File: src/rtl/video_timing_pkg.sv
// video_timing_pkg: shared types and helpers for the raster timing generator.
package video_timing_pkg;

    localparam int VT_CW = 16;

    typedef struct packed {
        logic [VT_CW-1:0] hsw;
        logic [VT_CW-1:0] hbp;
        logic [VT_CW-1:0] hact;
        logic [VT_CW-1:0] hfp;
        logic [VT_CW-1:0] vsw;
        logic [VT_CW-1:0] vbp;
        logic [VT_CW-1:0] vact;
        logic [VT_CW-1:0] vfp;
    } vt_cfg_t;

    typedef enum logic [1:0] {PH_SYNC, PH_BP, PH_ACT, PH_FP} vt_phase_e;

    typedef enum logic {ST_IDLE, ST_RUN} vt_state_e;

    // A zero-length phase would stall the raster, so it is stretched to one unit.
    function automatic logic [VT_CW-1:0] vt_len(input logic [VT_CW-1:0] v);
        return (v == '0) ? VT_CW'(1) : v;
    endfunction

endpackage

File: src/rtl/video_timing_axis_cnt.sv
// video_timing_axis_cnt: one raster axis, stepping SYNC/BP/ACT/FP with an in-phase counter.
module video_timing_axis_cnt
    import video_timing_pkg::*;
#(
    parameter int CW = VT_CW
) (
    input  logic                i_CLK,
    input  logic                i_RST,
    input  logic                i_adv,
    input  logic [3:0][CW-1:0]  i_len,
    output vt_phase_e           o_phase,
    output logic [CW-1:0]       o_cnt,
    output logic                o_wrap
);

    logic last;

    assign last   = o_cnt == i_len[o_phase] - CW'(1);
    assign o_wrap = i_adv && last && o_phase == PH_FP;

    always_ff @(posedge i_CLK or posedge i_RST) begin
        if (i_RST) begin
            o_phase <= PH_SYNC;
            o_cnt   <= '0;
        end else if (i_adv) begin
            o_phase <= last ? vt_phase_e'(o_phase + 2'd1) : o_phase;
            o_cnt   <= last ? '0 : o_cnt + CW'(1);
        end
    end

endmodule

File: src/rtl/video_timing_gen.sv
// video_timing_gen: programmable VSYNC/HSYNC/DEN/DATA raster source with test patterns.
// Counters run one pixel ahead of the output registers, which latch the decode of their position.
module video_timing_gen
    import video_timing_pkg::*;
#(
    parameter int DW       = 8,
    parameter int CW       = VT_CW,
    parameter bit SYNC_POL = 1'b1
) (
    input  logic          i_CLK,
    input  logic          i_RST,
    input  logic          i_en,
    input  logic [1:0]    i_pattern_sel,
    input  logic [DW-1:0] i_const,
    input  logic [CW-1:0] i_hsw,
    input  logic [CW-1:0] i_hbp,
    input  logic [CW-1:0] i_hact,
    input  logic [CW-1:0] i_hfp,
    input  logic [CW-1:0] i_vsw,
    input  logic [CW-1:0] i_vbp,
    input  logic [CW-1:0] i_vact,
    input  logic [CW-1:0] i_vfp,
    output logic          o_VSYNC,
    output logic          o_HSYNC,
    output logic          o_DEN,
    output logic [DW-1:0] o_DATA,
    output logic          o_frame_start,
    output logic          o_busy,
    output logic [CW-1:0] o_frame_cnt
);

    vt_state_e     st;
    vt_cfg_t       sh;
    vt_cfg_t       cfg;
    vt_phase_e     h_ph;
    vt_phase_e     v_ph;
    logic [CW-1:0] h_cnt;
    logic [CW-1:0] v_cnt;
    logic          h_wrap;
    logic          v_wrap;
    logic          eof;
    logic          load;
    logic          run_nxt;
    logic          den;
    logic [DW-1:0] pix;
    logic [DW-1:0] pix_nxt;
    logic [DW-1:0] data;

    // eof marks that the counters have just wrapped back to pixel 0 of line 0.
    assign load    = i_en && (st == ST_IDLE || eof);
    assign run_nxt = load || (st == ST_RUN && !eof);
    assign cfg     = load ? vt_cfg_t'{vt_len(i_hsw), vt_len(i_hbp), vt_len(i_hact), vt_len(i_hfp),
                                      vt_len(i_vsw), vt_len(i_vbp), vt_len(i_vact), vt_len(i_vfp)}
                          : sh;

    video_timing_axis_cnt #(.CW(CW)) u_h (
        .i_CLK   (i_CLK),
        .i_RST   (i_RST),
        .i_adv   (run_nxt),
        .i_len   ({cfg.hfp, cfg.hact, cfg.hbp, cfg.hsw}),
        .o_phase (h_ph),
        .o_cnt   (h_cnt),
        .o_wrap  (h_wrap)
    );

    video_timing_axis_cnt #(.CW(CW)) u_v (
        .i_CLK   (i_CLK),
        .i_RST   (i_RST),
        .i_adv   (h_wrap),
        .i_len   ({cfg.vfp, cfg.vact, cfg.vbp, cfg.vsw}),
        .o_phase (v_ph),
        .o_cnt   (v_cnt),
        .o_wrap  (v_wrap)
    );

    assign den     = h_ph == PH_ACT && v_ph == PH_ACT;
    assign pix_nxt = load ? '0 : pix;
    assign data    = i_pattern_sel == 2'd0 ? pix_nxt :
                     i_pattern_sel == 2'd1 ? DW'(h_cnt) :
                     i_pattern_sel == 2'd2 ? DW'(v_cnt) : i_const;

    always_ff @(posedge i_CLK or posedge i_RST) begin
        if (i_RST) begin
            st            <= ST_IDLE;
            sh            <= '0;
            eof           <= 1'b0;
            pix           <= '0;
            o_frame_cnt   <= '0;
            o_VSYNC       <= !SYNC_POL;
            o_HSYNC       <= !SYNC_POL;
            o_DEN         <= 1'b0;
            o_DATA        <= '0;
            o_frame_start <= 1'b0;
            o_busy        <= 1'b0;
        end else begin
            st            <= run_nxt ? ST_RUN : ST_IDLE;
            eof           <= v_wrap;
            sh            <= load ? cfg : sh;
            pix           <= run_nxt ? pix_nxt + DW'(den) : '0;
            o_frame_cnt   <= (st == ST_RUN && eof) ? o_frame_cnt + CW'(1) : o_frame_cnt;
            o_VSYNC       <= run_nxt ? (v_ph == PH_SYNC) ~^ SYNC_POL : !SYNC_POL;
            o_HSYNC       <= run_nxt ? (h_ph == PH_SYNC) ~^ SYNC_POL : !SYNC_POL;
            o_DEN         <= run_nxt && den;
            o_DATA        <= (run_nxt && den) ? data : '0;
            o_frame_start <= load;
            o_busy        <= run_nxt;
        end
    end

endmodule

File: config.mk
export PLATFORM = ihp-sg13g2
export DESIGN_NAME = video_timing_gen
export DESIGN_NICKNAME = d
export VERILOG_FILES = /design/src/rtl/video_timing_pkg.sv /design/src/rtl/video_timing_axis_cnt.sv /design/src/rtl/video_timing_gen.sv
export SDC_FILE = /design/constraint.sdc
export NUM_CORES = 1
export LEC_CHECK = 0
export ABC_AREA = 1
export BUFFER_PORTS_ARGS = -buffer_cell sg13g2_buf_2
export CAP_MARGIN = 15
export CORE_ASPECT_RATIO = 1.2
export CORE_MARGIN = 22
export CORE_UTILIZATION = 50
export DETAILED_ROUTE_END_ITERATION = 12
export PLACE_DENSITY_LB_ADDON = 0.12
export SLEW_MARGIN = 20
export SYNTH_ARGS = -nofsm -noshare
export SYNTH_HDL_FRONTEND = slang
export SYNTH_SLANG_ARGS = --single-unit
File: constraint.sdc
create_clock -name i_CLK -period 5.63 [get_ports i_CLK]
set_clock_uncertainty 0.2 [all_clocks]
set_input_delay 1.126 -clock i_CLK [delete_from_list [all_inputs] [get_ports i_CLK]]
set_output_delay 1.126 -clock i_CLK [all_outputs]
set_load 0.03 [all_outputs]
==> impl_metrics.env, run 1 <==
export IMPL_wl_metal2_microns=25500
export IMPL_p_int_mw=2.79
export IMPL_cts_tree="done"
export IMPL_fin_nets=1875
export IMPL_drv_fanout=0
export IMPL_synth_comb_area_leader="simple AND/OR/NAND/NOR gates"
export IMPL_max_freq_mhz=219
export IMPL_register_area_sq_um=9900
export IMPL_critical_path_required_ns=5.61
export IMPL_port_buffer_count=169
export IMPL_setup_viol=0
export IMPL_wl_microns=44200
export IMPL_crit_end="u_v.o_cnt[1]"
export IMPL_clock_latency_ns=0.31
export IMPL_synthXorXnorAreaFrac=0.0411
export IMPL_fin_crit_ns=4.56
export IMPL_combPwrFrac=0.033
export IMPL_fillCellCount=2323
export IMPL_slew_headroom=0.833
export IMPL_p_seq_frac=0.591
export IMPL_synthCells=1490
export IMPL_die_w_microns=230
export IMPL_crit_fanout=8
export IMPL_cts_root_buf="buf_8"
export IMPL_power_density_nw_per_um2=137
export IMPL_antenna_found_initial=0
export IMPL_period_share=0.810
export IMPL_ios=170
export IMPL_use_metal3=0.137
export IMPL_use_metal4=0
export IMPL_detail_route_wl_per_cell_microns=25.5
export IMPL_max_cap_viol_count=0
export IMPL_metal2_usage=0.252
export IMPL_crit_path_end_kind="flip-flop"
export IMPL_syn_area_sq_um=20800
export IMPL_grt_remaining_overflow=0
export IMPL_synth_seq_area_share=0.475
export IMPL_grt_start_max_net_pins=9
export IMPL_initial_core_util=0.511
export IMPL_crit_arrival_ns=4.55
export IMPL_track_usage=0.0945
export IMPL_power_switching_uw=486
export IMPL_syn_nets=1631
export IMPL_ys_ff_latch=202
export IMPL_r2r_end="u_v.o_cnt[1]"
export IMPL_die_h_microns=268
export IMPL_setup_slack_ns=1.07
export IMPL_cts_resized=0
export IMPL_hold_viol_final=0
export IMPL_final_util=0.586
export IMPL_postCtsHoldBufs=0
export IMPL_reg2regPathDepth=21
export IMPL_coreArea_sq_um=40700
export IMPL_viasPerCell=5.70
export IMPL_globalplace_congestion=0.516
export IMPL_max_slew_worst_pin_slew_ns=0.418
export IMPL_worst_setup_path_type="in2reg"
export IMPL_crit_chain="buf_2 -> inv_4 -> a21oi_2 -> buf_1 -> buf_1 -> buf_1 -> buf_1 -> buf_1 -> buf_1 -> nand2b_1 -> nand2_1 -> inv_1 -> a22oi_1 -> and2_1 -> nand4_1 -> nor3_1 -> nand3_1 -> nand2_1 -> xnor2_1 -> nor2b_1 -> nand3_1 -> buf_1 -> nand3_1 -> nand2_1"
export IMPL_grt_setup_unrepaired="no"
export IMPL_clockBufferDepth=3
export IMPL_synth_simple_area_share=0.327
export IMPL_finalSetupTns_ns=0
export IMPL_syn_area_per_cell_sq_um=14.0
export IMPL_cts_max_level=2
export IMPL_wl_metal4_microns=605
export IMPL_drt_pass1_iter_count=4
export IMPL_synth_compound_area_share=0.0500
export IMPL_synthFlopType="dfrbpq_1"
export IMPL_leakagePower_nw=1160
export IMPL_rows=58
export IMPL_cts_sinks=202
export IMPL_drive_above_1_share=0.134
export IMPL_dieArea_sq_um=61600
export IMPL_postCtsSetupRepairBufs=0
export IMPL_ir_worst_vdd_uv=3260
export IMPL_worst_path_largest_cell_delay_ns=0.26
export IMPL_diodes=0
export IMPL_metal3WireLength_microns=18100
export IMPL_hpwlAfterDp_microns=36200
export IMPL_path_common_cell="buf_1"
export IMPL_min_delay_path_class="reg2reg"
export IMPL_worst_setup_path_startpoint="i_en"
export IMPL_via_count=9883
export IMPL_power_total_mw=3.28
export IMPL_switching_share=0.148
export IMPL_drtIter0Drc=428
export IMPL_multi_input_area_sq_um=9130
export IMPL_synthMuxAreaShare=0.0200
export IMPL_status="finished clean"
export IMPL_place_ws_ns=0.807
export IMPL_grt_pass1_wl_microns=68200
export IMPL_fin_cells=1735
export IMPL_grt_pass1_vias=10100
export IMPL_ant_nets=0
export IMPL_drc=0
export IMPL_yosysWarnings=1
export IMPL_path_clk_slew_ns=0.03
export IMPL_yosys_cell_types_count=29
export IMPL_cp_start_kind="input pin"
export IMPL_dp_cells=1701
export IMPL_clockPowerShare=0.376
export IMPL_rr_startpoint="o_busy"
export IMPL_critPathSlowestCell="buf_1"
export IMPL_slew_violations=0
export IMPL_gr_max_usage_layer="Metal2"
export IMPL_syn_to_final_growth_pct=14.6
export IMPL_r2r_slack_ns=1.67
export IMPL_numCtsBuffers=31
export IMPL_taps=0
[metal layers]
layer,up-vias,part of all wire
Metal3,135,0.41
Metal2,4467,0.58
Metal1,5281,-
Metal5,-,0
Metal4,0,0.014
[stage by stage]
step | cell area, sq um | hold WS (ns)
after floorplan | 20800 | 0.0745
after global placement | 22400 | 0.0700
after detailed placement | 22400 | 0.0732
after CTS | 23900 | 0.0801
after global routing | 23900 | 0.0876
final | 23900 | 0.0747
[placed cells by master, fill, tap and decap left out, types with 9 or more instances in the layout]
cell and count:
buf_1 96, a22oi_1 34, nor2b_1 12, xnor2_1 51, nand2_1 310, nand4_1 10
a21oi_1 26, nand2b_1 147, buf_2 169, inv_1 213, buf_16 29, nor2_1 159
mux2_1 23, nand3_1 86, nand2_2 14, o21ai_1 32, dfrbpq_1 202, a221oi_1 9
nor3_1 51, nor2_2 10, and2_1 31
[Yosys cell counts (12+ instances only)]
master      n  area share
and2_1     31       0.014
a21oi_1    26       0.011
nor2_1    159       0.055
nand3_1    86       0.037
a22oi_1    34       0.018
nor2b_1    12      0.0052
o21ai_1    32       0.014
inv_1     213       0.056
nand2b_1  147       0.064
nand2_1   310        0.11
xnor2_1    51       0.036
mux2_1     23       0.020
nand2_2    14      0.0073
buf_1      28      0.0098
dfrbpq_1  202        0.48
nor3_1     51       0.022
[final cells by class]
type | count | share of cell area
Sequential cell | 202 | 0.415
Clock buffer | 34 | 0.0601
Timing Repair Buffer | 265 | 0.0934
Multi-Input combinational cell | 1019 | 0.382
Inverter | 215 | 0.0493
[worst min path at each step]
| stage | startpoint | endpoint | slack (ns) | cells past startpoint |
|---|---|---|---|---|
| 2_1_floorplan | sh[19] | sh[19] | 0.07 | 2 |
| 3_3_place_gp | o_frame_cnt[15] | o_frame_cnt[15] | 0.07 | 1 |
| 3_5_place_dp | o_frame_cnt[15] | o_frame_cnt[15] | 0.07 | 1 |
| 4_1_cts | o_frame_cnt[15] | o_frame_cnt[15] | 0.08 | 1 |
| 5_1_grt | o_frame_cnt[15] | o_frame_cnt[15] | 0.09 | 1 |
| 6_report | o_frame_cnt[15] | o_frame_cnt[15] | 0.07 | 1 |
[cells by family (layout without fill, tap and decap cells)]
logic type,Yosys count,count (layout)
AO/OA/AOI/OAI,102,102
XOR/XNOR,59,59
buffers and inverters,269,514
flip-flops,202,202
multiplexers,23,23
AND/OR/NAND/NOR,835,835
[power groups by stage]
stage               clock (mW)  combinational (mW)  sequential [mW]
global placement             0               0.108             1.95
CTS                       1.24               0.109             1.94
detailed placement           0               0.108             1.95
floorplan                    0              0.0478             1.97
finish                    1.23               0.108             1.94
global route              1.29               0.119             1.94
[critical path: cells and delay by family]
kind                   cells  cell delay (ns)
buffers and inverters     10             1.66
AND/OR/NAND/NOR           11             1.44
XOR/XNOR                   1             0.10
AO/OA/AOI/OAI              2             0.21
[registers in the layout (all words and copies together) (netlist names), 2 cells and up]
register / flops
o_DATA: 8
u_v.o_phase: 2
u_v.o_cnt: 16
sh: 128
u_h.o_phase: 2
u_h.o_cnt: 16
o_frame_cnt: 16
pix: 8
Power figures use the tool's default switching activity.
==> run 2: changes to the inputs <==
ABC_AREA = 0   (was 1)
clock period = 3.9 ns   (was 5.63 ns; I/O delays follow)
==> run 2 against run 1 <==
- combinational power rose to 4.7 times the previous value
- sequential share of layout area down 0.18 points
- area after synthesis up 1.2%
- critical path depth down 9
- setup slack worse by 0.64 ns
- synthesized cell count down 25%
- global-route usage about the same
- first-iteration DRC count up 24%
- non-clock buffer count up 16
- flip-flop and latch count unchanged
- wire length up 2.8%
- highest routed layer unchanged
==> impl_metrics.env, run 2 <==
export IMPL_syn_nets=1255
export IMPL_dieArea_sq_um=62200
export IMPL_grt_setup_unrepaired="no"
export IMPL_layout_commonest_cell="dfrbpq_1"
export IMPL_status="finished clean"
export IMPL_syn_to_final_growth_pct=13.8
export IMPL_drc=0
export IMPL_postCtsHoldBufs=0
export IMPL_wl_microns=45500
export IMPL_largest_register="sh"
export IMPL_largest_register_ff_count=128
export IMPL_hold_viol_final=0
export IMPL_max_freq_mhz=288
export IMPL_clock_latency_ns=0.30
export IMPL_r2r_slack_ns=0.56
export IMPL_slew_headroom=0.817
export IMPL_crit_fanout=8
export IMPL_cts_sinks=202
export IMPL_crit_chain="buf_2 -> nor4_1 -> nand4_1 -> a221oi_1 -> or3_2 -> a221oi_1 -> buf_1 -> nor3_1 -> a21oi_1 -> or2_1 -> nor4_2 -> nand4_1 -> nand2b_2 -> buf_1 -> o21ai_1"
export IMPL_die_h_microns=269
export IMPL_numCtsBuffers=31
export IMPL_synthFlopType="dfrbpq_1"
export IMPL_clockBufferDepth=3
export IMPL_syn_area_per_cell_sq_um=18.9
export IMPL_ys_ff_latch=202
export IMPL_cts_max_level=2
export IMPL_leakagePower_nw=1260
export IMPL_finalSetupTns_ns=0
export IMPL_detail_route_wl_per_cell_microns=33.8
export IMPL_ir_worst_vdd_uv=9200
export IMPL_crit_path_end_kind="flip-flop"
export IMPL_period_share=0.891
export IMPL_hpwlAfterDp_microns=37000
export IMPL_port_buffer_count=169
export IMPL_syn_area_sq_um=21100
export IMPL_drtIter0Drc=530
export IMPL_final_cell_mix="202 x dfrbpq_1, 175 x buf_2, 158 x mux2_1, 105 x buf_1, 69 x nand2_1"
export IMPL_worst_setup_path_type="in2reg"
export IMPL_fin_hold_ws_ns=0.0841
export IMPL_synthCells=1114
export IMPL_drv_fanout=0
export IMPL_crit_buf_inv=3
export IMPL_crit_family="simple AND/OR/NAND/NOR gates"
export IMPL_antenna_found_initial=0
export IMPL_yosysTopAreaCell="dfrbpq_1"
export IMPL_crit_arrival_ns=3.44
export IMPL_yosysWarnings=1
export IMPL_diodes=0
export IMPL_max_slew_worst_pin_slew_ns=0.458
export IMPL_rows=59
export IMPL_viasPerCell=6.78
export IMPL_min_delay_path_class="reg2reg"
export IMPL_drive_above_1_share=0.170
export IMPL_fin_nets=1488
export IMPL_synthTopCellsByCount="202 x dfrbpq_1, 158 x mux2_1, 69 x nand2_1, 59 x o21ai_1, 54 x nor2_1"
export IMPL_yosys_top_cells_area="dfrbpq_1 47%, mux2_1 14%, mux4_1 4.9%"
export IMPL_critical_path_required_ns=3.87
export IMPL_cp_start_kind="input pin"
export IMPL_max_cap_viol_count=0
export IMPL_slew_violations=0
export IMPL_cts_resized=0
export IMPL_worst_path_largest_cell_delay_ns=0.40
export IMPL_globalplace_congestion=0.562
export IMPL_cts_tree="done"
export IMPL_via_count=9135
export IMPL_path_clk_slew_ns=0.03
export IMPL_grt_remaining_overflow=0
export IMPL_coreArea_sq_um=41700
export IMPL_die_w_microns=231
export IMPL_taps=0
export IMPL_initial_core_util=0.505
export IMPL_cts_root_buf="buf_8"
export IMPL_setup_viol=0
export IMPL_track_usage=0.0942
export IMPL_ios=170
export IMPL_yosys_cell_types_count=41
export IMPL_grt_pass1_wl_microns=67900
export IMPL_ant_nets=0
export IMPL_grt_start_max_net_pins=9
export IMPL_critPathSlowestCell="nand4_1"
export IMPL_fin_crit_ns=3.47
export IMPL_grt_pass1_vias=9529
export IMPL_drt_pass1_iter_count=4
export IMPL_synth_top_area_frac=0.470
export IMPL_synth_seq_area_share=0.470
export IMPL_yosysMostFrequentCell="dfrbpq_1"
export IMPL_postCtsSetupRepairBufs=0
export IMPL_power_density_nw_per_um2=224
run 2: report_power, final:
group / switching [mW] / internal [mW]
Clock: 0.618 / 1.17
Combinational: 0.264 / 0.249
Sequential: 0.0680 / 2.99
Total: 0.950 / 4.41
run 2: path summary, 6_finish.rpt:
| check | cells after the start | end | startpoint |
|---|---|---|---|
| max in group asynchronous | 6 | sh[14] | i_RST |
| setup reg to reg | 15 | u_v.o_cnt[3] | u_h.o_phase[1] |
| hold / removal | 1 | o_frame_cnt[15] | o_frame_cnt[15] |
| hold reg to reg | 1 | o_frame_cnt[15] | o_frame_cnt[15] |
| setup / recovery | 15 | u_v.o_cnt[3] | i_hfp[15] |
| min in group asynchronous | 2 | sh[98] | i_RST |
run 2: logic make-up after synthesis:
group,Yosys count,share of synthesized area
multiplexers,185,0.185
buffers and inverters,132,0.0572
AO/OA/AOI/OAI,138,0.0687
AND/OR/NAND/NOR,392,0.175
XOR/XNOR,65,0.0448
flip-flops,202,0.470
run 2: layout make-up:
class / count / area, sq um
sequential: 202 / 9900
inverter: 51 / 298
clock buffer: 34 / 1430
multi-input combinational: 780 / 9970
fill: 2196 / 17800
timing repair buffer: 281 / 2370
run 2: per-stage QoR:
step           std cells  setup WS [ns]  utilization  power (mW)  cell area, sq um
6_report            1348          0.427        0.574        5.36             24000
5_1_grt             1348          0.151        0.574        5.51             24000
4_1_cts             1348          0.439        0.574        5.37             24000
3_5_place_dp        1314          0.124        0.540        3.59             22500
3_3_place_gp        1314          0.163        0.540        3.58             22500
2_1_floorplan       1114          0.901            -        3.43             21100
run 2: layer usage:
layer   vias up  wire length (microns)  global-route usage
Metal5        -                      0                   0
Metal4        0                   1060                   0
Metal3      184                  19500               0.145
Metal2     4302                  25000               0.243
Metal1     4649                      -                   -
run 2: worst register-to-register path, stage delays in order (launching register included):
cell      delay [ns]
dfrbpq_1        0.32
buf_2           0.20
buf_1           0.24
buf_1           0.30
mux2_1          0.25
mux4_1          0.22
xor2_1          0.13
nor3_1          0.12
a21oi_1         0.06
nor2_2          0.06
a21oi_2         0.04
nor4_2          0.17
nand4_1         0.40
nand2b_2        0.21
buf_1           0.17
o21ai_1         0.12
